## src/rtl/layer_result_packer_if.sv

```systemverilog
// Handshake and packed-result bus between the result sequencer, layer_result_packer and output_layer.
interface layer_result_packer_if #(
    parameter int weightNo  = 10,
    parameter int dataWidth = 16
);
    logic                              start;
    logic                              in_valid;
    logic [2*dataWidth-1:0]            in_data;
    logic                              in_ready;
    logic [weightNo*2*dataWidth-1:0]   out;
    logic                              done_out;
    logic [3:0]                        count;
    logic                              overrun;

    modport master (
        output start, in_valid, in_data,
        input  in_ready, out, done_out, count, overrun
    );

    modport slave (
        input  start, in_valid, in_data,
        output in_ready, out, done_out, count, overrun
    );
endinterface

```

## src/rtl/layer_result_packer.sv

```systemverilog
// Collects weightNo signed neuron results, one per handshake, into a packed score bus
// and holds it with a level done flag until the next frame begins.
module layer_result_packer #(
    parameter int weightNo  = 10,
    parameter int dataWidth = 16
) (
    input  logic                  clk,
    input  logic                  rst_n,
    layer_result_packer_if.slave  bus
);
    localparam int SW = 2 * dataWidth;
    localparam int OW = weightNo * SW;
    localparam logic [3:0] LAST_SLOT = 4'(weightNo - 1);

    typedef enum logic [1:0] {IDLE, COLLECT, DONE} state_t;

    state_t         state_q, state_d;
    logic [OW-1:0]  out_q, out_d;
    logic [3:0]     count_q, count_d;
    logic           done_q, done_d;
    logic           overrun_q, overrun_d;

    always_ff @(posedge clk or negedge rst_n) begin
        if (!rst_n) begin
            state_q   <= IDLE;
            out_q     <= '0;
            count_q   <= '0;
            done_q    <= 1'b0;
            overrun_q <= 1'b0;
        end else begin
            state_q   <= state_d;
            out_q     <= out_d;
            count_q   <= count_d;
            done_q    <= done_d;
            overrun_q <= overrun_d;
        end
    end

    // start has priority in every state and discards any result offered alongside it
    always_comb begin
        state_d   = state_q;
        out_d     = out_q;
        count_d   = count_q;
        done_d    = done_q;
        overrun_d = overrun_q;
        if (bus.start) begin
            state_d   = COLLECT;
            out_d     = '0;
            count_d   = '0;
            done_d    = 1'b0;
            overrun_d = 1'b0;
        end else begin
            case (state_q)
                COLLECT: begin
                    if (bus.in_valid) begin
                        for (int k = 0; k < weightNo; k++) begin
                            if (count_q == 4'(k)) begin
                                out_d[k*SW +: SW] = bus.in_data;
                            end
                        end
                        count_d = count_q + 4'd1;
                        if (count_q == LAST_SLOT) begin
                            state_d = DONE;
                            done_d  = 1'b1;
                        end
                    end
                end
                IDLE, DONE: begin
                    if (bus.in_valid) begin
                        overrun_d = 1'b1;
                    end
                end
                default: state_d = IDLE;
            endcase
        end
    end

    assign bus.in_ready = (state_q == COLLECT);
    assign bus.out      = out_q;
    assign bus.done_out = done_q;
    assign bus.count    = count_q;
    assign bus.overrun  = overrun_q;
endmodule

```

## src/flat_wrapper.sv

```systemverilog
// flat-port wrapper written by rule: the top's interface ports become plain ports
module layer_result_packer_flat 
#(
    parameter int weightNo  = 10,
    parameter int dataWidth = 16
)
  (clk, rst_n, bus_start, bus_in_valid, bus_in_data, bus_in_ready, bus_out, bus_done_out, bus_count, bus_overrun);
  layer_result_packer_if #(.weightNo(weightNo), .dataWidth(dataWidth)) bus_i ();
  input  logic clk;
  input  logic rst_n;
  input wire logic [$bits(bus_i.start)-1:0] bus_start;
  input wire logic [$bits(bus_i.in_valid)-1:0] bus_in_valid;
  input wire logic [$bits(bus_i.in_data)-1:0] bus_in_data;
  output wire logic [$bits(bus_i.in_ready)-1:0] bus_in_ready;
  output wire logic [$bits(bus_i.out)-1:0] bus_out;
  output wire logic [$bits(bus_i.done_out)-1:0] bus_done_out;
  output wire logic [$bits(bus_i.count)-1:0] bus_count;
  output wire logic [$bits(bus_i.overrun)-1:0] bus_overrun;
  assign bus_i.start = bus_start;
  assign bus_i.in_valid = bus_in_valid;
  assign bus_i.in_data = bus_in_data;
  assign bus_in_ready = bus_i.in_ready;
  assign bus_out = bus_i.out;
  assign bus_done_out = bus_i.done_out;
  assign bus_count = bus_i.count;
  assign bus_overrun = bus_i.overrun;
  layer_result_packer #(.weightNo(weightNo), .dataWidth(dataWidth)) u_core (.clk(clk), .rst_n(rst_n), .bus(bus_i));
endmodule
```

## config.mk

```make
export PLATFORM = asap7
export DESIGN_NAME = layer_result_packer_flat
export DESIGN_NICKNAME = d
export VERILOG_FILES = /design/src/rtl/layer_result_packer_if.sv /design/src/rtl/layer_result_packer.sv /design/src/flat_wrapper.sv
export SDC_FILE = /design/constraint.sdc
export NUM_CORES = 1
export LEC_CHECK = 0
export ABC_AREA = 0
export BUFFER_PORTS_ARGS = -buffer_cell BUFx2_ASAP7_75t_R
export CAP_MARGIN = 5
export CELL_PAD_IN_SITES_DETAIL_PLACEMENT = 1
export CELL_PAD_IN_SITES_GLOBAL_PLACEMENT = 1
export CORE_MARGIN = 1
export CORE_UTILIZATION = 50
export CORNER = WC
export CTS_BUF_LIST = BUFx8_ASAP7_75t_R
export DETAILED_ROUTE_END_ITERATION = 10
export PLACE_DENSITY = 0.95
export SETUP_SLACK_MARGIN = 5.0
export SYNTH_ARGS = -nofsm -noshare
export SYNTH_HDL_FRONTEND = slang
export SYNTH_SLANG_ARGS = --single-unit
```

## constraint.sdc

```tcl
# times in ps, capacitances in fF
create_clock -name clk -period 1060 [get_ports clk]
set_clock_uncertainty 10 [all_clocks]
set_input_delay 212 -clock clk [delete_from_list [all_inputs] [get_ports clk]]
set_output_delay 212 -clock clk [all_outputs]
set_load 1 [all_outputs]
```

# After elaboration in Yosys (flattened, before gate mapping)
# Index checks and enable logic that the tools add are counted.
# totals
ff_bits,328
input_bits,36
output_inout_bits,327
elab_cells,85
# op_classes
n_addsub,1
eq_ne,14
n_mux,27
reduce_logical,29
# op_table
operator,count
two-way mux 320 bit,3
two-way mux 32 bit,10
AND reduction 3 bit,11
nonzero test 2 bit,13
"equality test 4 x 3 -> 1 bit, second input constant",4
two-way mux 4 bit,3
"equality test 4 x 2 -> 1 bit, second input constant",2
"equality test 4 bit, second input constant",2
two-way mux 1 bit,7
two-way mux 2 bit,3
"adder 4 x 1 -> 4 bit, second input constant",1
"equality test 4 x 1 -> 1 bit, second input constant",1
logical NOT 4 bit,1
one-hot mux 2 bit (2 select lines),1
AND reduction 2 bit,2
"inequality test 3 x 2 -> 1 bit, second input constant",1
"inequality test 3 bit, second input constant",1
"equality test 2 x 1 -> 1 bit, second input constant",1
"equality test 2 bit, second input constant",1
logical NOT 2 bit,1
"inequality test 2 bit, second input constant",1
OR reduction 2 bit,1

# Logic depth before layout (Yosys ltp)
# Gate-level depths: netlist (run 1).
# logic_depth
depth_word,5
ltp_mapped,6
depth_no_buf,4

# Worst setup path before layout (run 1)
# Ideal clock, no wire load.
# synth_path
path_type,input-to-reg
from,input bus_in_valid
to,"register u_core.out_q[192], in the netlist u_core.bus.out[192]"
setup_time_ps,34.0
t_arrival_ps,434.6
required_time_ps,1016.0
slack_ps,581.4
path_stages,6
path_cell_list,AND2x4 -> AND4x2 -> BUFx12f -> BUFx12f -> AND3x1 -> AO21x2
# synth_via
elab_chain_cells,2
# synth_lines
element,line,text
"start, declared",flat_wrapper.sv:12,input wire logic [$bits(bus_i.in_valid)-1:0] bus_in_valid;
nonzero test 2 bit (no line),-,
AND reduction 3 bit (no line),-,
"end signal, assigned",layer_result_packer.sv:32,out_q <= out_d;
"end, declared",layer_result_packer.sv:18,"logic [OW-1:0] out_q, out_d;"
# No other way between the ends.
# A chain may end at the register's enable or synchronous reset.

# Worst setup path after layout (run 1)
# layout_path
from,"register u_core.count_q[0], in the netlist u_core.bus.count[0]"
to,"register u_core.out_q[260], in the netlist u_core.bus.out[260]"
# layout_via
elab_chain_cells,3
# layout_lines
element,line,text
"start, declared",layer_result_packer.sv:19,"logic [3:0] count_q, count_d;"
"start signal, assigned",layer_result_packer.sv:33,count_q <= count_d;
equality test 4 bit,layer_result_packer.sv:57,if (count_q == 4'(k)) begin
nonzero test 2 bit (no line),-,
AND reduction 3 bit (no line),-,
# No other way between the ends.

==> results.sh, run 1 <==
export IMPL_cts_sinks=328
export IMPL_grt_pass1_wl_mm=10.26
export IMPL_mostFrequentLayoutCells="BUFx2, INVx1, DFFASRHQNx1, TIEHIx1, AND3x1"
export IMPL_track_usage_pct=13.91
export IMPL_tns_ps=0
export IMPL_start_kind="flop"
export IMPL_whs_path_depth=1
export IMPL_syn_inst=1717
export IMPL_drv_cap=0
export IMPL_cts_resized=0
export IMPL_ios=363
export IMPL_ant_nets=0
export IMPL_power_switching_mw=0.1510
export IMPL_grt_start_max_net_pins=83
export IMPL_status="finished, final reports clean"
export IMPL_end_kind="flop"
export IMPL_diodes=0
export IMPL_fmax_ghz=1.600
export IMPL_finalNetCount=2382
export IMPL_p_int_mw=0.3032
export IMPL_die_height_um=24.14
export IMPL_grt_overflow=0
export IMPL_numCtsBuffers=41
export IMPL_clkSlewWorstSetupHoldPaths_ps=22
export IMPL_synth_area_top_cells="DFFASRHQNx1, AND3x1, NOR2x1, NOR3x1, AO21x1"
export IMPL_holdCritStartpoint="u_core.bus.done_out"
export IMPL_cp_max_fo=33
export IMPL_power_share_switching_pct=33.00
export IMPL_synth_area_um2=245.0
export IMPL_routed_wl_mm=6.870
export IMPL_clock_latency_ps=119
export IMPL_place_inst=2465
export IMPL_power_density_nw_per_um2=1588
export IMPL_ctsLongestPathBuffers=3
export IMPL_synth_top_cell_by_area="DFFASRHQNx1"
export IMPL_p_leak_nw=3337
export IMPL_timing_rr_end="u_core.bus.out[260]"
export IMPL_p_seq_share_pct=37.7
export IMPL_place_gp_congestion=0.5634
export IMPL_first_iter_violations=659
export IMPL_core_um2=483.0
export IMPL_grt_use_m4_pct=3.784
export IMPL_dr_pass1_iters=4
export IMPL_vdd_ir_drop_max_uv=1183
export IMPL_ys_seq_elements=328
export IMPL_drive_above_1_share_pct=26.10
export IMPL_wl_per_cell_um=2.711
export IMPL_fin_crit_ps=625.1
export IMPL_worstSetupStartpoint="u_core.bus.count[0]"
export IMPL_cts_hold_buf=0
export IMPL_synth_top_cell_area_share_pct=50.74
export IMPL_vias=18400
export IMPL_synth_cell_types=28
export IMPL_rsz0062_at_grt="no"
export IMPL_use_m2_pct=30.77
export IMPL_syn2layout_area_growth_pct=17.60
export IMPL_clock_power_share_pct=48.5
export IMPL_die_w_um=24.14
export IMPL_root_buffer="BUFx8"
export IMPL_final_common_cell="BUFx2"
export IMPL_finalSetupViolCount=0
export IMPL_crit_arrival_ps=700
export IMPL_worstMarginPinSlew_ps=270.6
export IMPL_multi_input_area_um2=92.10
export IMPL_io_buffers=362
export IMPL_p_comb_share_pct=13.8
export IMPL_post_drt_via_cell_ratio=7.260
export IMPL_syn_area_per_cell_um2=0.1427
export IMPL_use_m3_pct=30.15
export IMPL_r2r_cells=6
export IMPL_cp_required_ps=1135
export IMPL_hold_path_class="reg2reg"
export IMPL_start_util_pct=50.73
export IMPL_grt_pass1_vias=17300
export IMPL_ys_seq_area_share_pct=50.74
export IMPL_slew_headroom_pct=15.43
export IMPL_top_usage_layer="M2"
export IMPL_design_die_area_um2=582.6
export IMPL_hold_violations=0
export IMPL_rows=81
export IMPL_crit_path_end="u_core.bus.out[260]"
export IMPL_r2r_slack_ps=435
export IMPL_fin_cells=2534
export IMPL_dp_hpwl_mm=4.695
export IMPL_n_fill_cell=3545
export IMPL_postCtsSetupBuffers=0
export IMPL_timing_final_crit_share_pct=58.97
export IMPL_yosysWarnings=1
export IMPL_htree_levels=2
export IMPL_cts_tree="done"
export IMPL_critical_path_class="reg2reg"
export IMPL_timing_rr_start="u_core.bus.count[0]"
export IMPL_drc=0
export IMPL_slew_violations=0
export IMPL_seq_area_um2=124.3
==> metrics by stage <==
stage               hold slack (ps)  total power, mW  util, %  worst slack, ps  area (um2)
CTS                           82.73           0.4574    59.66            447.5       288.2
finish                        84.30           0.4575    59.66            434.9       288.2
floorplan                     72.09           0.2229        -            581.4       259.3
detailed placement            81.59           0.2384    57.74            353.1       278.9
global route                  83.33           0.4719    59.66            416.0       288.2
global placement              76.60           0.2373    57.74            360.8       278.9
==> per-layer routing <==
metal	part of all wire [%]	wire [um]
M7	0	0
M6	0	0
M5	3.7	253
M4	13	877
M3	52	3562
M2	32	2175
==> cell usage after synthesis (all sizes together) <==
cell type	number
AND2	39
AND3	195
AND4	4
AND5	4
AO21	290
AOI21	5
BUF	126
DFFASRHQN	328
INV	328
NAND2	71
NOR2	193
NOR3	97
OA21	2
OR2	1
OR3	32
TIEHI	1
XNOR2	1
==> cells by family (layout without fill, tap and decap cells) <==
group                  Yosys count  in the layout  synth area share [%]
AO/OA/AOI/OAI                  297            297                 11.41
XOR/XNOR                         1              1               0.06545
buffers and inverters          454            782                 11.65
flip-flops                     328            328                 50.74
other                            1            328               0.01785
AND/OR/NAND/NOR                636            636                 26.11
==> area by class of cell <==
class,count,share of cell area (%)
Tie cell,328,4.979
Clock inverter,22,0.3542
Inverter,328,5.014
Multi-Input combinational cell,934,31.96
Clock buffer,47,2.854
Sequential cell,328,43.15
Tap cell,162,1.639
Timing Repair Buffer,385,10.05
==> registers in the layout, indices dropped and copies added, names as in the netlist <==
signal and flops:
u_core.state_q 2, u_core.bus.out 320, u_core.bus.count 4, u_core.bus.overrun 1
u_core.bus.done_out 1
==> worst max-delay path, cell delays in order, from the launching register on <==
cell and delay (ps):
DFFASRHQNx1 126, AND2x2 59, AND3x1 28, BUFx2 86, NAND2x1 106, BUFx2 109, AO21x1 50
==> power groups by stage <==
stage / registers, mW / clock network [mW] / logic, mW
5_1_grt: 0.173 / 0.233 / 0.0663
4_1_cts: 0.172 / 0.222 / 0.0624
3_3_place_gp: 0.176 / 0 / 0.0613
2_1_floorplan: 0.175 / 0 / 0.0474
3_5_place_dp: 0.176 / 0 / 0.0622
6_report: 0.173 / 0.222 / 0.0633
==> worst min path at each step <==
stage,to,slack [ps]
global route,u_core.bus.done_out,83
floorplan,u_core.bus.done_out,72
CTS,u_core.bus.done_out,83
global placement,u_core.bus.done_out,77
detailed placement,u_core.bus.done_out,82
finish,u_core.bus.done_out,84
No activity file was read; power rests on OpenSTA's default activity.
==> run 2: changes to the inputs <==
--- a/config.mk
+++ b/config.mk
@@ -5,17 +5,17 @@
 export SDC_FILE = /design/constraint.sdc
 export NUM_CORES = 1
 export LEC_CHECK = 0
-export ABC_AREA = 0
+export ABC_AREA = 1
 export BUFFER_PORTS_ARGS = -buffer_cell BUFx2_ASAP7_75t_R
 export CAP_MARGIN = 5
 export CELL_PAD_IN_SITES_DETAIL_PLACEMENT = 1
 export CELL_PAD_IN_SITES_GLOBAL_PLACEMENT = 1
 export CORE_MARGIN = 1
-export CORE_UTILIZATION = 50
+export CORE_UTILIZATION = 47
 export CORNER = WC
 export CTS_BUF_LIST = BUFx8_ASAP7_75t_R
 export DETAILED_ROUTE_END_ITERATION = 10
-export PLACE_DENSITY = 0.95
+export PLACE_DENSITY = 0.94
 export SETUP_SLACK_MARGIN = 5.0
 export SYNTH_ARGS = -nofsm -noshare
 export SYNTH_HDL_FRONTEND = slang
==> constraint.sdc (replaced) <==
# times in ps, capacitances in fF
create_clock -name clk -period 610 [get_ports clk]
set_clock_uncertainty 10 [all_clocks]
set_input_delay 122 -clock clk [delete_from_list [all_inputs] [get_ports clk]]
set_output_delay 122 -clock clk [all_outputs]
set_load 1 [all_outputs]
==> run 2 against run 1 <==
  * Die area is 11% higher
  * Setup slack got worse by 340 ps
  * Largest power group unchanged
  * Core utilization fell by 3.0 points
  * Combinational power rose to 2.5 times the previous value
  * Synthesized cell count fell by 6.2%
  * Global-route usage is 0.70 points lower
  * Critical path depth unchanged
  * First-iteration DRC count is 49% lower
  * Via count decreased by 1.3%
==> results.sh, run 2 <==
export IMPL_cp_required_ps=686
export IMPL_diodes=0
export IMPL_routed_wl_mm=7.134
export IMPL_die_height_um=25.47
export IMPL_final_common_cell="BUFx2"
export IMPL_start_kind="flop"
export IMPL_drv_cap=0
export IMPL_synth_area_top_cells="DFFASRHQNx1, NAND3x1, OAI21x1, INVx1, BUFx3"
export IMPL_slew_violations=0
export IMPL_tns_ps=0
export IMPL_power_share_switching_pct=34.40
export IMPL_worstMarginPinSlew_ps=229.6
export IMPL_syn2layout_area_growth_pct=19.08
export IMPL_p_comb_share_pct=17.5
export IMPL_place_gp_congestion=0.5939
export IMPL_start_util_pct=47.57
export IMPL_fmax_ghz=1.957
export IMPL_track_usage_pct=13.21
export IMPL_grt_pass1_wl_mm=10.57
export IMPL_ys_seq_elements=328
export IMPL_mostFrequentLayoutCells="BUFx2, INVx1, OAI21x1, DFFASRHQNx1, TIEHIx1"
export IMPL_clock_power_share_pct=47.8
export IMPL_hold_violations=0
export IMPL_design_die_area_um2=648.6
export IMPL_cts_hold_buf=0
export IMPL_synth_flop_cell="DFFASRHQNx1"
export IMPL_finalNetCount=2302
export IMPL_first_iter_violations=334
export IMPL_grt_pass1_vias=17190
export IMPL_timing_final_crit_share_pct=83.76
export IMPL_post_drt_via_cell_ratio=7.356
export IMPL_cts_tree="done"
export IMPL_synth_area_um2=258.9
export IMPL_rsz0062_at_grt="no"
export IMPL_hold_path_class="in2async"
export IMPL_core_um2=544.2
export IMPL_ant_nets=0
export IMPL_yosysWarnings=1
export IMPL_ys_seq_area_share_pct=48.03
export IMPL_dp_hpwl_mm=5.272
export IMPL_power_density_nw_per_um2=2941
export IMPL_numCtsBuffers=41
export IMPL_grt_overflow=0
export IMPL_die_w_um=25.47
export IMPL_status="finished, final reports clean"
export IMPL_postCtsSetupBuffers=0
export IMPL_yosysMostFrequentCell="OAI21x1"
export IMPL_largest_reg_flops=320
export IMPL_critical_path_class="reg2reg"
export IMPL_end_kind="flop"
export IMPL_wl_per_cell_um=2.889
export IMPL_ctsLongestPathBuffers=3
export IMPL_p_leak_nw=3256
export IMPL_worst_slack_ps=99.05
export IMPL_p_seq_share_pct=34.7
export IMPL_syn_inst=1611
export IMPL_root_buffer="BUFx8"
export IMPL_syn_area_per_cell_um2=0.1607
export IMPL_fin_crit_ps=511.0
export IMPL_post_route_util_pct=56.64
export IMPL_synth_top_cell_area_share_pct=48.03
export IMPL_slew_headroom_pct=28.24
export IMPL_ios=363
export IMPL_grt_start_max_net_pins=67
export IMPL_crit_arrival_ps=587
export IMPL_finalSetupViolCount=0
export IMPL_drc=0
export IMPL_synth_common_cells="OAI21x1, DFFASRHQNx1, INVx1, NAND3x1, BUFx3"
export IMPL_io_buffers=362
export IMPL_clock_latency_ps=121
export IMPL_async_reset_ff_share_pct=100.0
export IMPL_cts_resized=0
export IMPL_synth_top_cell_by_area="DFFASRHQNx1"
export IMPL_cp_max_fo=12
export IMPL_rows=86
export IMPL_power_switching_mw=0.3118
export IMPL_synth_cell_types=21
export IMPL_htree_levels=2
export IMPL_cts_sinks=328
export IMPL_whs_ps=17.93
export IMPL_vdd_ir_drop_max_uv=1161
export IMPL_drive_above_1_share_pct=25.16
export IMPL_dp_slack_ps=73.31
export IMPL_dr_pass1_iters=4
export IMPL_clkSlewWorstSetupHoldPaths_ps=23
export IMPL_p_int_mw=0.5914
export IMPL_vias=18160
run 2: metal layers:
metal	up-vias	GRT usage, %	routed length, um
M6	0	0	0
M1	6031	-	-
M4	272	4.234	928
M2	10340	29.77	2358
M7	-	0	0
M3	1521	27.41	3577
M5	0	3.341	270
run 2: metrics by stage:
step | instance area (um2) | total power [mW] | cells
finish | 308.3 | 0.9065 | 2469
global route | 308.3 | 0.9328 | 2469
CTS | 308.2 | 0.9057 | 2468
detailed placement | 297.3 | 0.4785 | 2394
global placement | 297.3 | 0.4755 | 2394
floorplan | 273.2 | 0.4375 | 1938
run 2: kinds of logic after synthesis:
| family | Yosys count | share of synthesized area, % |
|---|---|---|
| buffers and inverters | 478 | 11.02 |
| AND/OR/NAND/NOR | 460 | 25.46 |
| other | 1 | 0.01690 |
| AO/OA/AOI/OAI | 344 | 15.47 |
| flip-flops | 328 | 48.03 |
run 2: final timing paths:
path                                startpoint                  end  slack (ps)  cells after the start
max                        u_core.bus.count[3]  u_core.bus.out[121]          99                      6
min                                      rst_n  u_core.bus.out[149]          18                      2
max reg2reg                u_core.bus.count[3]  u_core.bus.out[121]          99                      6
min reg2reg                 u_core.bus.out[52]   u_core.bus.out[52]          72                      1
max in group asynchronous                rst_n  u_core.bus.out[101]         358                      3
min in group clk                     bus_start  u_core.bus.done_out          24                      2
run 2: area by class of cell:
type                       instances  area, um2
tie                              328      14.35
tap                              172      5.016
sequential                       328      124.3
clock buffer                      56      9.798
timing repair buffer             429      32.95
multi-input combinational        804      106.0
inverter                         334      14.76
clock inverter                    18      1.035
fill                            3625      235.9
run 2: power groups by stage:
stage	registers, mW	clock network [mW]	logic (mW)
2_1_floorplan	0.319	0	0.119
3_3_place_gp	0.321	0	0.155
3_5_place_dp	0.321	0	0.157
4_1_cts	0.314	0.434	0.158
5_1_grt	0.315	0.452	0.166
6_report	0.314	0.433	0.159
run 2: worst max-delay path, cell delays in order, from the launching register on:
cell         delay (ps)
DFFASRHQNx1         143
NAND2x2              64
INVx1                43
NAND2x1              27
OAI21x1              58
BUFx2                92
OAI21x1              31
==> run 3: changes to the inputs <==
--- a/config.mk
+++ b/config.mk
@@ -5,17 +5,17 @@
 export SDC_FILE = /design/constraint.sdc
 export NUM_CORES = 1
 export LEC_CHECK = 0
-export ABC_AREA = 1
+export ABC_AREA = 0
 export BUFFER_PORTS_ARGS = -buffer_cell BUFx2_ASAP7_75t_R
 export CAP_MARGIN = 5
 export CELL_PAD_IN_SITES_DETAIL_PLACEMENT = 1
 export CELL_PAD_IN_SITES_GLOBAL_PLACEMENT = 1
 export CORE_MARGIN = 1
-export CORE_UTILIZATION = 47
+export CORE_UTILIZATION = 42
 export CORNER = WC
 export CTS_BUF_LIST = BUFx8_ASAP7_75t_R
 export DETAILED_ROUTE_END_ITERATION = 10
-export PLACE_DENSITY = 0.94
+export PLACE_DENSITY = 0.91
 export SETUP_SLACK_MARGIN = 5.0
 export SYNTH_ARGS = -nofsm -noshare
 export SYNTH_HDL_FRONTEND = slang
==> constraint.sdc (replaced) <==
# times in ps, capacitances in fF
create_clock -name clk -period 420 [get_ports clk]
set_clock_uncertainty 10 [all_clocks]
set_input_delay 84 -clock clk [delete_from_list [all_inputs] [get_ports clk]]
set_output_delay 84 -clock clk [all_outputs]
set_load 1 [all_outputs]
==> run 3 against run 2 <==
  * Critical path depth unchanged
  * Global-route usage shrank 1.2 points
  * Sequential power increased by 39%
  * The flow now finishes with violations (negative setup slack)
  * Largest cell class unchanged
  * Largest power group unchanged
  * Combinational power increased by 8%
  * Count of clock-buffer cells in the layout is 1 lower
  * Total power increased by 35%
  * Sequential share of layout area up 0.88 points
  * Critical endpoint is now u_core.bus.out[236]
==> results.sh, run 3 (synthesis results as in run 1) <==
export IMPL_first_iter_violations=452
export IMPL_n_fill_cell=3939
export IMPL_drv_cap=0
export IMPL_place_gp_congestion=0.5818
export IMPL_dp_slack_ps=1.112
export IMPL_dp_hpwl_mm=5.035
export IMPL_ctsLongestPathBuffers=3
export IMPL_p_leak_nw=3692
export IMPL_finalNetCount=2482
export IMPL_end_kind="flop"
export IMPL_grt_overflow=0
export IMPL_multi_input_area_um2=92.73
export IMPL_post_drt_via_cell_ratio=6.997
export IMPL_root_buffer="BUFx8"
export IMPL_timing_rr_end="u_core.bus.out[236]"
export IMPL_drive_above_1_share_pct=29.43
export IMPL_dr_pass1_iters=4
export IMPL_r2r_cells=6
export IMPL_grt_pass1_vias=17730
export IMPL_placed_area_um2=287.7
export IMPL_status="finished, violations left"
export IMPL_die_height_um=26.15
export IMPL_core_um2=578.7
export IMPL_diodes=0
export IMPL_critical_path_class="reg2reg"
export IMPL_slew_violations=0
export IMPL_clock_latency_ps=123
export IMPL_rsz0062_at_grt="yes"
export IMPL_crit_arrival_ps=502
export IMPL_cp_required_ps=496
export IMPL_clkSlewWorstSetupHoldPaths_ps=25
export IMPL_m4_length_um=793
export IMPL_ios=363
export IMPL_rows=89
export IMPL_finalSetupViolCount=11
export IMPL_track_usage_pct=11.98
export IMPL_power_density_nw_per_um2=4056
export IMPL_violations="negative setup slack"
export IMPL_wl_per_cell_um=2.647
export IMPL_grt_pass1_wl_mm=10.26
export IMPL_start_util_pct=42.34
export IMPL_timing_rr_start="u_core.state_q[1]"
export IMPL_numCtsBuffers=42
export IMPL_seq_area_um2=124.3
export IMPL_vdd_ir_drop_max_uv=1729
export IMPL_final_common_cell="BUFx2"
export IMPL_start_kind="flop"
export IMPL_routed_wl_mm=7.021
export IMPL_mostFrequentLayoutCells="BUFx2, INVx1, DFFASRHQNx1, TIEHIx1, AND3x1"
export IMPL_design_area_um2=301.7
export IMPL_r2r_slack_ps=-6
export IMPL_drc=0
export IMPL_fmax_ghz=2.346
export IMPL_design_die_area_um2=684.0
export IMPL_vias=18560
export IMPL_worst_slack_ps=-6.191
export IMPL_ant_nets=0
export IMPL_tns_ps=-26.53
export IMPL_hold_violations=0
export IMPL_syn2layout_area_growth_pct=23.11
export IMPL_worstMarginPinSlew_ps=194.9
export IMPL_cts_tree="done"
export IMPL_top_layer="M5"
export IMPL_grt_start_max_net_pins=49
export IMPL_m3_length_mm=3.686
export IMPL_slew_headroom_pct=39.08
export IMPL_fin_crit_ps=426.2
export IMPL_die_w_um=26.15
export IMPL_cts_sinks=328
export IMPL_m2_length_mm=2.289
export IMPL_timing_final_crit_share_pct=101.5
export IMPL_hold_path_class="in2async"
export IMPL_whs_ps=35.73
export IMPL_io_buffers=362
export IMPL_largest_reg_flops=320
export IMPL_cp_max_fo=25
export IMPL_htree_levels=2
-- run 3: worst max-delay path, cell delays in order, from the launching register on --
cell and delay, ps:
DFFASRHQNx1 104, BUFx3 44, BUFx4f 32, AND5x2 60
BUFx12f 51, OR3x1 54, NAND2x1 21
-- run 3: final cells by class --
| cell class | count | area share [%] |
|---|---|---|
| Multi-Input combinational cell | 938 | 30.74 |
| Timing Repair Buffer | 480 | 13.29 |
| Clock inverter | 17 | 0.2900 |
| Sequential cell | 328 | 41.22 |
| Tap cell | 178 | 1.721 |
| Clock buffer | 55 | 3.190 |
| Tie cell | 328 | 4.756 |
| Inverter | 328 | 4.795 |
-- run 3: per-stage QoR --
stage / total power, mW / util, % / instances
2_1_floorplan: 0.5582 / - / 2044
3_3_place_gp: 0.6064 / 49.71 / 2559
3_5_place_dp: 0.6089 / 49.71 / 2559
4_1_cts: 1.221 / 51.77 / 2641
5_1_grt: 1.259 / 52.12 / 2652
6_report: 1.223 / 52.12 / 2652
-- run 3: timing repair --
action                     CTS  global route
hold endpoints to repair    48             0
gates cloned                 0             6
setup buffers                8             5
setup endpoints to repair   22           215
hold buffers                 2             0
pin swaps                    2            17
-- run 3: metal layers --
metal	vias up	GRT usage (%)
M6	0	0
M7	-	0
M4	276	3.113
M1	6498	-
M3	1441	26.34
M2	10340	25.86
M5	0	2.997
-- run 3: how the worst max path moves through the flow --
| stage | startpoint | to | cells past startpoint |
|---|---|---|---|
| global route | u_core.bus.count[1] | u_core.bus.out[236] | 5 |
| detailed placement | bus_in_valid | u_core.bus.out[39] | 6 |
| CTS | u_core.bus.count[1] | bus_count[1] | 3 |
| global placement | bus_in_valid | u_core.bus.out[39] | 6 |
| finish | u_core.state_q[1] | u_core.bus.out[236] | 6 |
| floorplan | u_core.bus.count[2] | u_core.bus.out[192] | 6 |
-- run 3: report_power, final --
group	switching, mW	total (mW)	internal, mW
Combinational	0.117	0.172	0.0528
Clock	0.264	0.616	0.352
Sequential	0.0118	0.435	0.422
